==> config.mk <==
export PLATFORM = asap7
export DESIGN_NAME = trace_buffer_ctrl
export DESIGN_NICKNAME = d
export VERILOG_FILES = /design/src/rtl/trace_ctrl_pkg.sv /design/src/rtl/trace_buffer_ctrl.sv
export SDC_FILE = /design/constraint.sdc
export NUM_CORES = 1
export LEC_CHECK = 0
export BUFFER_PORTS_ARGS = -buffer_cell BUFx2_ASAP7_75t_R
export CORE_MARGIN = 1
export CORE_UTILIZATION = 50
export CORNER = TC
export DETAILED_ROUTE_END_ITERATION = 10
export MAX_ROUTING_LAYER = M5
export PLACE_DENSITY = 0.68
export SLEW_MARGIN = 20
export SYNTH_ARGS = -nofsm -noshare
export SYNTH_HDL_FRONTEND = slang
export SYNTH_SLANG_ARGS = --single-unit
==> constraint.sdc <==
# times in ps, capacitances in fF
create_clock -name clk -period 620 [get_ports clk]
set_clock_uncertainty 5 [all_clocks]
set_input_delay 93 -clock clk [delete_from_list [all_inputs] [get_ports clk]]
set_output_delay 93 -clock clk [all_outputs]
set_load 1 [all_outputs]
==> src/rtl/trace_ctrl_pkg.sv <==
// Shared types and helpers for the trace buffer sequencing controller.
// No logic of its own.
// Not applicable (no handshakes).
package trace_ctrl_pkg;

  // Controller states; explicit encoding keeps waveforms readable across builds.
  typedef enum logic [2:0] {
    IDLE      = 3'd0,
    ARMED     = 3'd1,
    POST      = 3'd2,
    DUMP_ADDR = 3'd3,
    DUMP_DATA = 3'd4
  } tc_state_e;

  // Post-trigger write count, limited to the buffer depth: capturing more than
  // one buffer's worth after the trigger would overwrite the trigger point itself.
  function automatic int unsigned tc_clamp(input int unsigned post_trig,
                                           input int unsigned tb_size);
    return (post_trig > tb_size) ? tb_size : post_trig;
  endfunction

endpackage

==> src/rtl/trace_buffer_ctrl.sv <==
// Arms/stops trace capture around a trigger and dumps the captured window oldest-first.
// First beat RAM_LATENCY+1 cycles after dump_req; one beat per RAM_LATENCY+1 cycles.
// rd_valid is held with a stable address until rd_ready; no rd_ready->rd_valid path.
module trace_buffer_ctrl
  import trace_ctrl_pkg::*;
#(
  parameter int unsigned TB_SIZE     = 64,
  parameter int unsigned RAM_LATENCY = 1,
  localparam int AW = $clog2(TB_SIZE)
) (
  input  logic          clk,
  input  logic          rst_n,
  input  logic          arm,
  input  logic          trigger,
  input  logic [AW:0]   post_trig,
  input  logic          dump_req,
  input  logic          valid_in,
  input  logic          inc_tb_ptr,
  output logic          tracing,
  output logic [AW-1:0] tb_read_address,
  output logic          rd_valid,
  input  logic          rd_ready,
  output logic          rd_last,
  output logic [AW:0]   fill,
  output logic          busy,
  output logic          done
);

  localparam logic [AW:0]   FULL     = (AW+1)'(TB_SIZE);
  localparam logic [AW:0]   ONE      = (AW+1)'(1);
  localparam logic [AW-1:0] PTR_ONE  = AW'(1);
  localparam logic [1:0]    LAT_LAST = 2'(RAM_LATENCY - 1);

  tc_state_e     state;
  logic [AW-1:0] wr_ptr;
  logic [AW-1:0] start;
  logic [AW-1:0] oldest;
  logic [AW-1:0] rd_idx;
  logic [AW-1:0] rd_idx_next;
  logic [AW:0]   cnt;
  logic [AW:0]   trig_cnt;
  logic [1:0]    lat;
  logic          done_q;
  logic          wr;
  logic          hs;
  logic          last_beat;

  // Everything visible to the buffer and host is decoded from registered state.
  assign tracing     = (state == ARMED) || (state == POST);
  assign rd_valid    = (state == DUMP_DATA);
  assign busy        = (state != IDLE);
  assign done        = done_q;
  assign wr          = tracing & valid_in & inc_tb_ptr;
  assign hs          = rd_valid & rd_ready;
  assign last_beat   = ({1'b0, rd_idx} == (fill - ONE));
  assign rd_last     = rd_valid & last_beat;
  assign rd_idx_next = rd_idx + PTR_ONE;
  // fill == TB_SIZE wraps to 0 in AW bits, giving oldest == wr_ptr as required.
  assign oldest      = wr_ptr - fill[AW-1:0];
  assign trig_cnt    = (AW+1)'(tc_clamp(32'(post_trig), TB_SIZE));

  // Mirror of the buffer's write pointer and the count of entries captured since arm.
  always_ff @(posedge clk or negedge rst_n) begin
    if (!rst_n) begin
      wr_ptr <= '0;
      fill   <= '0;
    end else begin
      if (wr) wr_ptr <= wr_ptr + PTR_ONE;
      // arm is only honoured in IDLE (where no write can occur) and loses to dump_req.
      if (state == IDLE && arm && !dump_req) fill <= '0;
      else if (wr && fill != FULL)           fill <= fill + ONE;
    end
  end

  // Capture/dump sequencing, read-address generation and the done pulse.
  always_ff @(posedge clk or negedge rst_n) begin
    if (!rst_n) begin
      state           <= IDLE;
      cnt             <= '0;
      rd_idx          <= '0;
      lat             <= '0;
      start           <= '0;
      tb_read_address <= '0;
      done_q          <= 1'b0;
    end else begin
      done_q <= 1'b0;
      case (state)
        IDLE: begin
          if (dump_req) begin
            state           <= DUMP_ADDR;
            rd_idx          <= '0;
            lat             <= '0;
            start           <= oldest;
            tb_read_address <= oldest;
            // An empty window completes immediately: done shows in the DUMP_ADDR cycle.
            done_q          <= (fill == '0);
          end else if (arm) begin
            state <= ARMED;
          end
        end
        ARMED: begin
          // A write on the trigger cycle is pre-trigger history, so it is not counted here.
          if (trigger) begin
            cnt   <= trig_cnt;
            state <= (trig_cnt == '0) ? IDLE : POST;
          end
        end
        POST: begin
          if (wr) begin
            cnt <= cnt - ONE;
            if (cnt == ONE) state <= IDLE;
          end
        end
        DUMP_ADDR: begin
          if (fill == '0)            state <= IDLE;
          else if (lat == LAT_LAST)  state <= DUMP_DATA;
          else                       lat   <= lat + 2'd1;
        end
        DUMP_DATA: begin
          if (hs) begin
            if (last_beat) begin
              state  <= IDLE;
              done_q <= 1'b1;
            end else begin
              rd_idx          <= rd_idx_next;
              tb_read_address <= start + rd_idx_next;
              lat             <= '0;
              state           <= DUMP_ADDR;
            end
          end
        end
        default: state <= IDLE;
      endcase
    end
  end

endmodule

==> flow_metrics.env, run 1 <==
export IMPL_power_density_nw_per_um2=11300
export IMPL_yosysTopAreaCell="DFFASRHQNx1"
export IMPL_wl_m4_microns=55
export IMPL_cts_root_buf="BUFx2"
export IMPL_sequentialPowerShare_pct=31.5
export IMPL_fin_setup_tns_ps=0
export IMPL_drt_pass1_iter_count=3
export IMPL_path_buf_inv=4
export IMPL_slew_headroom_pct=39.1
export IMPL_peakVddDrop_uv=3110
export IMPL_start_util_pct=51.6
export IMPL_drcViolationCount=0
export IMPL_synthToLayoutAreaGrowth_pct=11.2
export IMPL_die_h_microns=11.7
export IMPL_final_layout_size_suffix_gt1_share_pct=30.1
export IMPL_n_fill_cell=532
export IMPL_die_x_microns=11.7
export IMPL_hold_end="state[2]$_DFFE_PN0P_"
export IMPL_grt_pass1_vias=2992
export IMPL_synth_compound_area_share_pct=20.7
export IMPL_post_drt_wl_per_cell_microns=1.78
export IMPL_gp_congestion=0.617
export IMPL_hold_buffers=0
export IMPL_numCtsBuffers=5
export IMPL_min_path_cells=2
export IMPL_r2r_slack_ps=188
export IMPL_setup_viol=0
export IMPL_worstPathRequired_ps=522
export IMPL_hold_violations=0
export IMPL_port_buffers=32
export IMPL_fp_coreArea_sq_um=90.8
export IMPL_rr_endpoint="tb_read_address[4]$_DFFE_PN0P_"
export IMPL_synth_simple_area_share_pct=23.0
export IMPL_crit_chain="BUFx3 -> INVx1 -> NAND2x1 -> INVx1 -> AND2x2 -> BUFx2"
export IMPL_first_iter_violations=119
export IMPL_tightest_slew_ps=195
export IMPL_grt_overflow_total=0
export IMPL_cts_num_sinks=44
export IMPL_syn_area_per_cell_sq_um=0.136
export IMPL_netlist_area_sq_um=46.8
export IMPL_maxCapViolations=0
export IMPL_synth_ff_type="DFFASRHQNx1"
export IMPL_synth_xor_area_share_pct=8.99
export IMPL_rsz0062_at_grt="no"
export IMPL_hold_ws_ps=41.6
export IMPL_ys_async_sr_fraction_pct=100
export IMPL_internal_power_mw=0.332
export IMPL_fin_crit_ps=506
export IMPL_nets=430
export IMPL_syn_inst=345
export IMPL_critPathSlowestCell="INVx1"
export IMPL_grt_max_degree=45
export IMPL_cts_tree="built"
export IMPL_clk_pin_slew_ps=41
export IMPL_hp_start="rd_ready"
export IMPL_cts_resized=0
export IMPL_dr_wl_m3_microns=424
export IMPL_grt_first_pass_wirelength_microns=1420
export IMPL_cp_common_cell="INVx1"
export IMPL_synth_fa_ha_area_share_pct=3.33
export IMPL_final_setup_worst_slack_ps=114
export IMPL_postRouteAntennaNets=0
export IMPL_ys_seq_area_share_pct=35.6
export IMPL_cp_max_fo=24
export IMPL_switching_share_pct=43.7
export IMPL_num_vias=3256
export IMPL_dieArea_sq_um=136
export IMPL_p_total_mw=0.590
export IMPL_start_kind="flip-flop"
export IMPL_num_antenna_cells=0
export IMPL_wl_m2_microns=351
export IMPL_path_class="flip-flop to output port"
export IMPL_crit_family="buffers and inverters"
export IMPL_p_sw_mw=0.257
export IMPL_p_comb_share_pct=61.1
export IMPL_finalCritPeriodShare_pct=81.6
export IMPL_yosys_top_cells_area="DFFASRHQNx1 (36%), XNOR2x2 (5.8%), AO21x1 (4.7%)"
export IMPL_ctsLongestPathBuffers=2
export IMPL_layout_commonest_cell="INVx1"
export IMPL_dpl_hpwl_microns=643
export IMPL_end_kind="output port"
export IMPL_p_leak_nw=35.2
export IMPL_h_tree_depth=2
export IMPL_finalWirelength_microns=854
export IMPL_clkPwrFrac_pct=7.4
export IMPL_critPathMaxStageDelay_ps=73
export IMPL_r2r_start="fill[0]$_DFFE_PN0P_"
export IMPL_track_usage_pct=10.3
export IMPL_post_synth_top_area_fraction_pct=35.6
export IMPL_cts_setup_buffers=0
export IMPL_clock_latency_ps=56
export IMPL_layout_common_cells="INVx1 (45), DFFASRHQNx1 (44), TIEHIx1 (44), BUFx2 (39), AO21x1 (25)"
export IMPL_max_freq_mhz=1980
export IMPL_report_final_slew_viol_count=0
export IMPL_ioPinCount=33
export IMPL_via_per_inst=6.80
export IMPL_num_rows=35
export IMPL_status="complete, no violations"
export IMPL_ys_warn_count=1
export IMPL_ys_ff_latch=44
export IMPL_pre_cts_slack_ps=187
export IMPL_reg2reg_depth=12
export IMPL_maxUsedRoutingLayer="M5"
export IMPL_synth_comb_area_leader="simple AND/OR/NAND/NOR gates"
export IMPL_synth_cell_types=40
export IMPL_hp_class="input pin to flip-flop"
export IMPL_critical_path_arrival_ps=408
[area by class of cell]
type	instances	area [sq um]	share of cell area, %
Multi-Input combinational cell	233	26.2	50.4
Inverter	47	2.08	4.00
Timing Repair Buffer	33	2.42	4.65
Tie cell	44	1.92	3.70
Tap cell	70	2.04	3.92
Sequential cell	44	16.7	32.0
Clock buffer	8	0.685	1.32
[power groups by stage]
| stage | Sequential (mW) | Clock (mW) | Combinational (mW) |
|---|---|---|---|
| finish | 0.186 | 0.0438 | 0.360 |
| global route | 0.190 | 0.0466 | 0.379 |
| CTS | 0.186 | 0.0444 | 0.362 |
| detailed placement | 0.189 | 0 | 0.360 |
| global placement | 0.188 | 0 | 0.358 |
| floorplan | 0.165 | 0 | 0.350 |
[worst max path at each step]
stage | from | end | slack (ps) | cells past startpoint
floorplan | rd_idx[0]$_DFFE_PN0P_ | tb_read_address[4]$_DFFE_PN0P_ | 222 | 11
global placement | state[2]$_DFFE_PN0P_ | rd_last | 193 | 6
detailed placement | state[2]$_DFFE_PN0P_ | rd_last | 187 | 6
CTS | state[2]$_DFFE_PN0P_ | rd_last | 119 | 6
global route | state[2]$_DFFE_PN0P_ | rd_last | 97 | 6
finish | state[2]$_DFFE_PN0P_ | rd_last | 114 | 6
[kinds of logic after synthesis]
group	Yosys count
xor gates and xnor gates	26
adders and majority gates	8
AOI/OAI and AO/OA	87
buffers and inverters	67
and+or+nand+nor	112
other	1
DFF	44
[registers in the layout (all words and copies together) (netlist names)]
name             cells
cnt                  7
fill                 7
rd_idx               6
start                6
tb_read_address      6
wr_ptr               6
state                3
lat                  2
done                 1
[synthesized netlist by cell type, types with 3 or more instances]
cell type	count
AOI21x1	12
AND2x2	23
NAND3x1	6
OR3x1	18
INVx1	45
XNOR2x1	3
OAI21x1	8
OR4x1	8
OR2x2	5
AO32x1	6
AND4x1	4
XOR2x2	6
BUFx2	11
NAND2x1	16
AO21x1	25
AO21x2	3
BUFx3	5
OA21x2	9
NOR2x1	9
BUFx6f	3
DFFASRHQNx1	44
FAx1	7
OR5x1	4
XNOR2x2	17
AO221x1	3
OA211x2	12
AND3x1	16
[metal layers]
| metal | track usage (%) | vias up |
|---|---|---|
| M6 | - | 0 |
| M7 | - | - |
| M5 | 1.56 | 0 |
| M1 | - | 1248 |
| M3 | 15.9 | 136 |
| M2 | 19.1 | 1843 |
| M4 | 1.89 | 29 |
[metrics by stage]
| step | area (sq um) | std cells | utilization [%] |
|---|---|---|---|
| 2_1_floorplan | 48.7 | 388 | - |
| 3_3_place_gp | 51.4 | 471 | 56.6 |
| 3_5_place_dp | 51.4 | 471 | 56.6 |
| 4_1_cts | 52.1 | 479 | 57.3 |
| 5_1_grt | 52.1 | 479 | 57.3 |
| 6_report | 52.1 | 479 | 57.3 |
Note: power is estimated with default switching activity, not from simulation.
==> inputs of run 2 (changes only) <==
--- a/config.mk
+++ b/config.mk
@@ -5,13 +5,14 @@
 export SDC_FILE = /design/constraint.sdc
 export NUM_CORES = 1
 export LEC_CHECK = 0
+export ABC_AREA = 1
 export BUFFER_PORTS_ARGS = -buffer_cell BUFx2_ASAP7_75t_R
 export CORE_MARGIN = 1
 export CORE_UTILIZATION = 50
 export CORNER = TC
 export DETAILED_ROUTE_END_ITERATION = 10
 export MAX_ROUTING_LAYER = M5
-export PLACE_DENSITY = 0.68
+export PLACE_DENSITY = 0.7
 export SLEW_MARGIN = 20
 export SYNTH_ARGS = -nofsm -noshare
 export SYNTH_HDL_FRONTEND = slang
==> constraint.sdc (replaced) <==
# times in ps, capacitances in fF
create_clock -name clk -period 450 [get_ports clk]
set_clock_uncertainty 5 [all_clocks]
set_input_delay 67.5 -clock clk [delete_from_list [all_inputs] [get_ports clk]]
set_output_delay 67.5 -clock clk [all_outputs]
set_load 1 [all_outputs]
==> run 2 against run 1 <==
Die area grew 7.2%. Final cell count up 11%. Power rose by 36%. Highest routed layer unchanged.
==> flow_metrics.env, run 2 <==
export IMPL_num_antenna_cells=0
export IMPL_num_vias=3352
export IMPL_clock_latency_ps=56
export IMPL_first_iter_violations=51
export IMPL_grt_max_degree=45
export IMPL_hold_violations=0
export IMPL_final_util_pct=57.1
export IMPL_clk_pin_slew_ps=42
export IMPL_gp_congestion=0.598
export IMPL_report_final_slew_viol_count=0
export IMPL_synthTopCellsByCount="INVx1 (48), DFFASRHQNx1 (44), NOR2x1 (37)"
export IMPL_ys_async_sr_fraction_pct=100
export IMPL_maxCapViolations=0
export IMPL_cts_root_buf="BUFx2"
export IMPL_clkPwrFrac_pct=7.8
export IMPL_path_class="flip-flop to output port"
export IMPL_ctsLongestPathBuffers=2
export IMPL_fin_setup_tns_ps=0
export IMPL_port_buffers=32
export IMPL_start_kind="flip-flop"
export IMPL_final_layout_size_suffix_gt1_share_pct=27.7
export IMPL_rsz0062_at_grt="no"
export IMPL_cp_common_cell="NOR2x1"
export IMPL_cts_num_sinks=44
export IMPL_slew_headroom_pct=37.3
export IMPL_finalWirelength_microns=868
export IMPL_synth_xor_area_share_pct=7.27
export IMPL_netlist_area_sq_um=50.9
export IMPL_dieArea_sq_um=146
export IMPL_numCtsBuffers=5
export IMPL_via_per_inst=6.29
export IMPL_die_x_microns=12.1
export IMPL_peakVddDrop_uv=4430
export IMPL_fp_coreArea_sq_um=100
export IMPL_max_freq_mhz=2320
export IMPL_cp_max_fo=5
export IMPL_nets=480
export IMPL_ys_warn_count=1
export IMPL_power_density_nw_per_um2=14000
export IMPL_layout_common_cells="INVx1 (48), DFFASRHQNx1 (44), TIEHIx1 (44), BUFx2 (38), NOR2x1 (37)"
export IMPL_track_usage_pct=9.79
export IMPL_post_drt_wl_per_cell_microns=1.63
export IMPL_yosysTopAreaCell="DFFASRHQNx1"
export IMPL_critical_path_arrival_ps=358
export IMPL_crit_chain="NAND2x2 -> NOR2x2 -> XOR2x1 -> XOR2x2 -> INVx2 -> NOR2x1 -> NAND2x1 -> NOR2x1 -> BUFx2"
export IMPL_syn_area_per_cell_sq_um=0.134
export IMPL_yosysMostFrequentCell="INVx1"
export IMPL_grt_pass1_vias=3244
export IMPL_drt_pass1_iter_count=3
export IMPL_layout_commonest_cell="INVx1"
export IMPL_largestRegisters="cnt (7), fill (7)"
export IMPL_syn_inst=380
export IMPL_dpl_hpwl_microns=702
export IMPL_synth_fa_ha_area_share_pct=2.81
export IMPL_p_comb_share_pct=66.8
export IMPL_end_kind="output port"
export IMPL_ys_seq_area_share_pct=32.8
export IMPL_switching_share_pct=49.9
export IMPL_num_rows=37
export IMPL_worstPathRequired_ps=378
export IMPL_synth_compound_area_share_pct=19.1
export IMPL_die_h_microns=12.1
export IMPL_n_fill_cell=540
export IMPL_fin_crit_ps=431
export IMPL_critPathMaxStageDelay_ps=95
export IMPL_grt_overflow_total=0
export IMPL_hp_class="input pin to flip-flop"
export IMPL_r2r_slack_ps=52
export IMPL_post_synth_top_area_fraction_pct=32.8
export IMPL_status="complete, no violations"
export IMPL_h_tree_depth=2
export IMPL_synth_cell_types=37
export IMPL_sequentialPowerShare_pct=25.4
export IMPL_critPathSlowestCell="DFFASRHQNx1"
export IMPL_internal_power_mw=0.401
export IMPL_drcViolationCount=0
export IMPL_cts_tree="built"
export IMPL_postRouteAntennaNets=0
export IMPL_grt_first_pass_wirelength_microns=1480
export IMPL_finalCritPeriodShare_pct=95.7
export IMPL_p_sw_mw=0.400
export IMPL_ioPinCount=33
export IMPL_synth_simple_area_share_pct=30.4
export IMPL_synth_ff_type="DFFASRHQNx1"
export IMPL_yosys_top_cells_area="DFFASRHQNx1 (33%), OAI21x1 (8.0%), NAND2x2 (7.2%)"
export IMPL_tightest_slew_ps=201
export IMPL_start_util_pct=50.8
export IMPL_ys_ff_latch=44
export IMPL_synth_comb_area_leader="simple AND/OR/NAND/NOR gates"
export IMPL_p_leak_nw=38.9
export IMPL_synthToLayoutAreaGrowth_pct=12.6
export IMPL_hold_buffers=0
export IMPL_setup_viol=0
run 2: cell types whose count changed after synthesis, sizes merged, moves of 11 or more:
cell / change
NOR2: +29
OAI21: +27
XNOR2: -16
XOR2: +13
OA211: -12
OR3: -11
NAND2: +45
run 2: cell families after synthesis:
| kind of cell | count (synthesis) |
|---|---|
| buffers and inverters | 67 |
| flip-flops | 44 |
| other | 1 |
| AO/OA/AOI/OAI | 88 |
| adder cells (fa/ha/maj) | 7 |
| AND/OR/NAND/NOR | 150 |
| XOR/XNOR | 23 |
run 2: power groups by stage:
stage | Combinational [mW] | Clock (mW) | Sequential (mW)
2_1_floorplan | 0.498 | 0 | 0.195
3_3_place_gp | 0.529 | 0 | 0.208
3_5_place_dp | 0.534 | 0 | 0.208
4_1_cts | 0.534 | 0.0640 | 0.205
5_1_grt | 0.563 | 0.0672 | 0.207
6_report | 0.535 | 0.0623 | 0.203
run 2: area by class of cell:
cell class / count / area (sq um) / share of cell area [%]
multi-input combinational: 268 / 30.3 / 52.9
sequential: 44 / 16.7 / 29.1
timing repair buffer: 39 / 2.95 / 5.14
inverter: 56 / 2.57 / 4.48
tap: 74 / 2.16 / 3.76
tie: 44 / 1.92 / 3.36
clock buffer: 7 / 0.642 / 1.12
clock inverter: 1 / 0.0729 / 0.127
run 2: per-layer routing:
layer  global-route usage [%]  up-vias  wire (microns)
M1                          -     1311               -
M2                       17.6     1874             350
M3                       15.9      144             444
M4                       1.68       23              54
M5                       1.26        0              18
M6                          -        0               0
M7                          -        -               0
run 2: final timing paths:
check / startpoint / end / depth (start not counted)
setup / recovery: fill[2]$_DFFE_PN0P_ / rd_last / 9
hold / removal: rd_ready / done$_DFF_PN0_ / 2
setup reg to reg: fill[2]$_DFFE_PN0P_ / rd_idx[1]$_DFFE_PN0P_ / 10
hold reg to reg: cnt[6]$_DFFE_PN0P_ / cnt[6]$_DFFE_PN0P_ / 1
max in group asynchronous: rst_n / wr_ptr[3]$_DFFE_PN0P_ / 1
min in group asynchronous: rst_n / lat[0]$_DFFE_PN0P_ / 1
run 2: repair_timing:
item,4_1_cts,5_1_grt
gates resized for setup,0,0
setup buffers,0,2
setup endpoints to repair,0,1
run 2: worst max-delay path, delay by kind of cell (launching register included):
family / cells / cell delay, ps
DFF: 1 / 95
and+or+nand+nor: 5 / 105
xor gates and xnor gates: 2 / 64
buffers and inverters: 2 / 36
run 2: metrics by stage:
| stage | setup WS [ps] | instance area [sq um] | hold WS [ps] | power (mW) | instances |
|---|---|---|---|---|---|
| floorplan | 69.0 | 52.8 | 41.3 | 0.693 | 423 |
| global route | 4.31 | 57.3 | 15.6 | 0.837 | 533 |
| detailed placement | 37.7 | 56.4 | 59.0 | 0.742 | 523 |
| finish | 19.2 | 57.3 | 18.9 | 0.800 | 533 |
| global placement | 42.6 | 56.4 | 58.0 | 0.736 | 523 |
| CTS | 4.57 | 57.2 | 18.0 | 0.803 | 531 |
==> inputs of run 3 (changes only) <==
--- a/config.mk
+++ b/config.mk
@@ -7,11 +7,11 @@
 export LEC_CHECK = 0
 export ABC_AREA = 1
 export BUFFER_PORTS_ARGS = -buffer_cell BUFx2_ASAP7_75t_R
+export CORE_ASPECT_RATIO = 0.5
 export CORE_MARGIN = 1
 export CORE_UTILIZATION = 50
 export CORNER = TC
 export DETAILED_ROUTE_END_ITERATION = 10
-export MAX_ROUTING_LAYER = M5
 export PLACE_DENSITY = 0.7
 export SLEW_MARGIN = 20
 export SYNTH_ARGS = -nofsm -noshare
==> run 3 against run 2 <==
Highest routed layer unchanged. Hold slack gained 6.0 ps. Count of clock-buffer cells in the layout is the same. Power rose by 1.8%.
==> flow_metrics.env, run 3 (synthesis results as in run 2) <==
export IMPL_status="complete, no violations"
export IMPL_nets=483
export IMPL_synthToLayoutAreaGrowth_pct=12.0
export IMPL_maxCapViolations=0
export IMPL_num_rows=26
export IMPL_finalWirelength_microns=876
export IMPL_tightest_slew_ps=206
export IMPL_grt_pass1_vias=3039
export IMPL_num_vias=3404
export IMPL_final_util_pct=57.2
export IMPL_hold_violations=0
export IMPL_numCtsBuffers=5
export IMPL_path_buf_inv=3
export IMPL_die_x_microns=16.3
export IMPL_critPathSlowestCell="DFFASRHQNx1"
export IMPL_fin_crit_ps=425
export IMPL_cp_max_fo=5
export IMPL_start_kind="flip-flop"
export IMPL_cts_tree="built"
export IMPL_via_per_inst=6.64
export IMPL_rsz0062_at_grt="no"
export IMPL_drcViolationCount=0
export IMPL_grt_first_pass_wirelength_microns=1440
export IMPL_clk_pin_slew_ps=24
export IMPL_dpl_hpwl_microns=699
export IMPL_end_kind="output port"
export IMPL_final_layout_size_suffix_gt1_share_pct=28.0
export IMPL_setup_viol=0
export IMPL_hold_buffers=0
export IMPL_dieArea_sq_um=149
export IMPL_post_drt_wl_per_cell_microns=1.71
export IMPL_power_density_nw_per_um2=14300
export IMPL_grt_max_degree=45
export IMPL_critical_path_arrival_ps=353
export IMPL_fin_setup_tns_ps=0
export IMPL_cts_num_sinks=44
export IMPL_critPathMaxStageDelay_ps=72
export IMPL_drt_pass1_iter_count=3
export IMPL_postRouteAntennaNets=0
export IMPL_placed_cells_incl_taps=506
export IMPL_gp_congestion=0.567
export IMPL_finalCritPeriodShare_pct=94.5
export IMPL_p_leak_nw=39.5
export IMPL_max_freq_mhz=2350
export IMPL_grt_overflow_total=0
export IMPL_port_buffers=32
export IMPL_path_class="flip-flop to output port"
export IMPL_fp_coreArea_sq_um=99.7
export IMPL_cp_common_cell="NOR2x1"
export IMPL_layout_cells_non_filler=513
export IMPL_ioPinCount=33
export IMPL_ctsLongestPathBuffers=2
export IMPL_report_final_slew_viol_count=0
export IMPL_cts_resized=0
export IMPL_layout_commonest_cell="INVx1"
export IMPL_worstPathRequired_ps=378
export IMPL_largestRegisters="cnt (7), fill (7)"
export IMPL_layout_common_cells="INVx1 (48), DFFASRHQNx1 (44), TIEHIx1 (44), NOR2x1 (37), NAND2x1 (36)"
export IMPL_slew_headroom_pct=35.6
export IMPL_crit_family="simple AND/OR/NAND/NOR gates"
export IMPL_cts_root_buf="BUFx4"
export IMPL_clock_latency_ps=57
export IMPL_die_h_microns=9.14
export IMPL_num_antenna_cells=0
export IMPL_start_util_pct=51.1
export IMPL_hp_class="input pin to flip-flop"
export IMPL_peakVddDrop_uv=3390
export IMPL_cts_setup_buffers=0
export IMPL_first_iter_violations=64
export IMPL_h_tree_depth=2
export IMPL_crit_chain="BUFx3 -> NAND2x2 -> NOR2x2 -> XOR2x1 -> XOR2x2 -> INVx2 -> NOR2x1 -> NAND2x1 -> NOR2x1 -> BUFx2"
export IMPL_n_fill_cell=568
export IMPL_track_usage_pct=7.46
## run 3: cell count changes in the layout (fill, tap and decap cells not counted), sizes merged
cell	delta
INV	-1
BUF	+3
## run 3: per-stage QoR
stage	hold WS, ps	area (sq um)	worst slack, ps	power (mW)
2_1_floorplan	41.3	52.8	69.0	0.693
3_3_place_gp	57.0	56.2	54.4	0.749
3_5_place_dp	58.7	56.2	50.6	0.753
4_1_cts	24.4	57.0	22.9	0.819
5_1_grt	23.5	57.0	12.0	0.851
6_report	24.9	57.0	24.8	0.815
## run 3: power breakdown
group	internal [mW]	switching (mW)	total (mW)
Sequential	0.159	0.0423	0.201
Combinational	0.224	0.321	0.545
Clock	0.0317	0.0366	0.0683
## run 3: metal layers
layer | up-vias | wire length [microns] | track usage (%)
M3 | 177 | 404 | 13.4
M6 | 0 | 0 | 0
M5 | 0 | 20 | 1.41
M7 | - | 0 | 0
M4 | 27 | 89 | 2.49
M2 | 1884 | 360 | 19.2
M1 | 1316 | - | -
## run 3: final timing paths
kind | endpoint | slack [ps] | from | depth (start not counted)
max in group asynchronous | cnt[5]$_DFFE_PN0P_ | 357 | rst_n | 1
worst max register to register | tb_read_address[5]$_DFFE_PN0P_ | 51 | wr_ptr[0]$_DFFE_PN0P_ | 14
min in group asynchronous | rd_idx[4]$_DFFE_PN0P_ | 40 | rst_n | 1
worst min register to register | lat[1]$_DFFE_PN0P_ | 58 | lat[1]$_DFFE_PN0P_ | 1
worst max-delay path | rd_last | 25 | fill[1]$_DFFE_PN0P_ | 10
worst min-delay path | done$_DFF_PN0_ | 25 | rd_ready | 2
## run 3: final cells by class
type | instances | area (sq um) | share of cell area [%]
Sequential cell | 44 | 16.7 | 29.3
Multi-Input combinational cell | 268 | 30.3 | 53.2
Tap cell | 52 | 1.52 | 2.66
Tie cell | 44 | 1.92 | 3.38
Inverter | 56 | 2.57 | 4.50
Timing Repair Buffer | 42 | 3.21 | 5.63
Clock buffer | 7 | 0.787 | 1.38
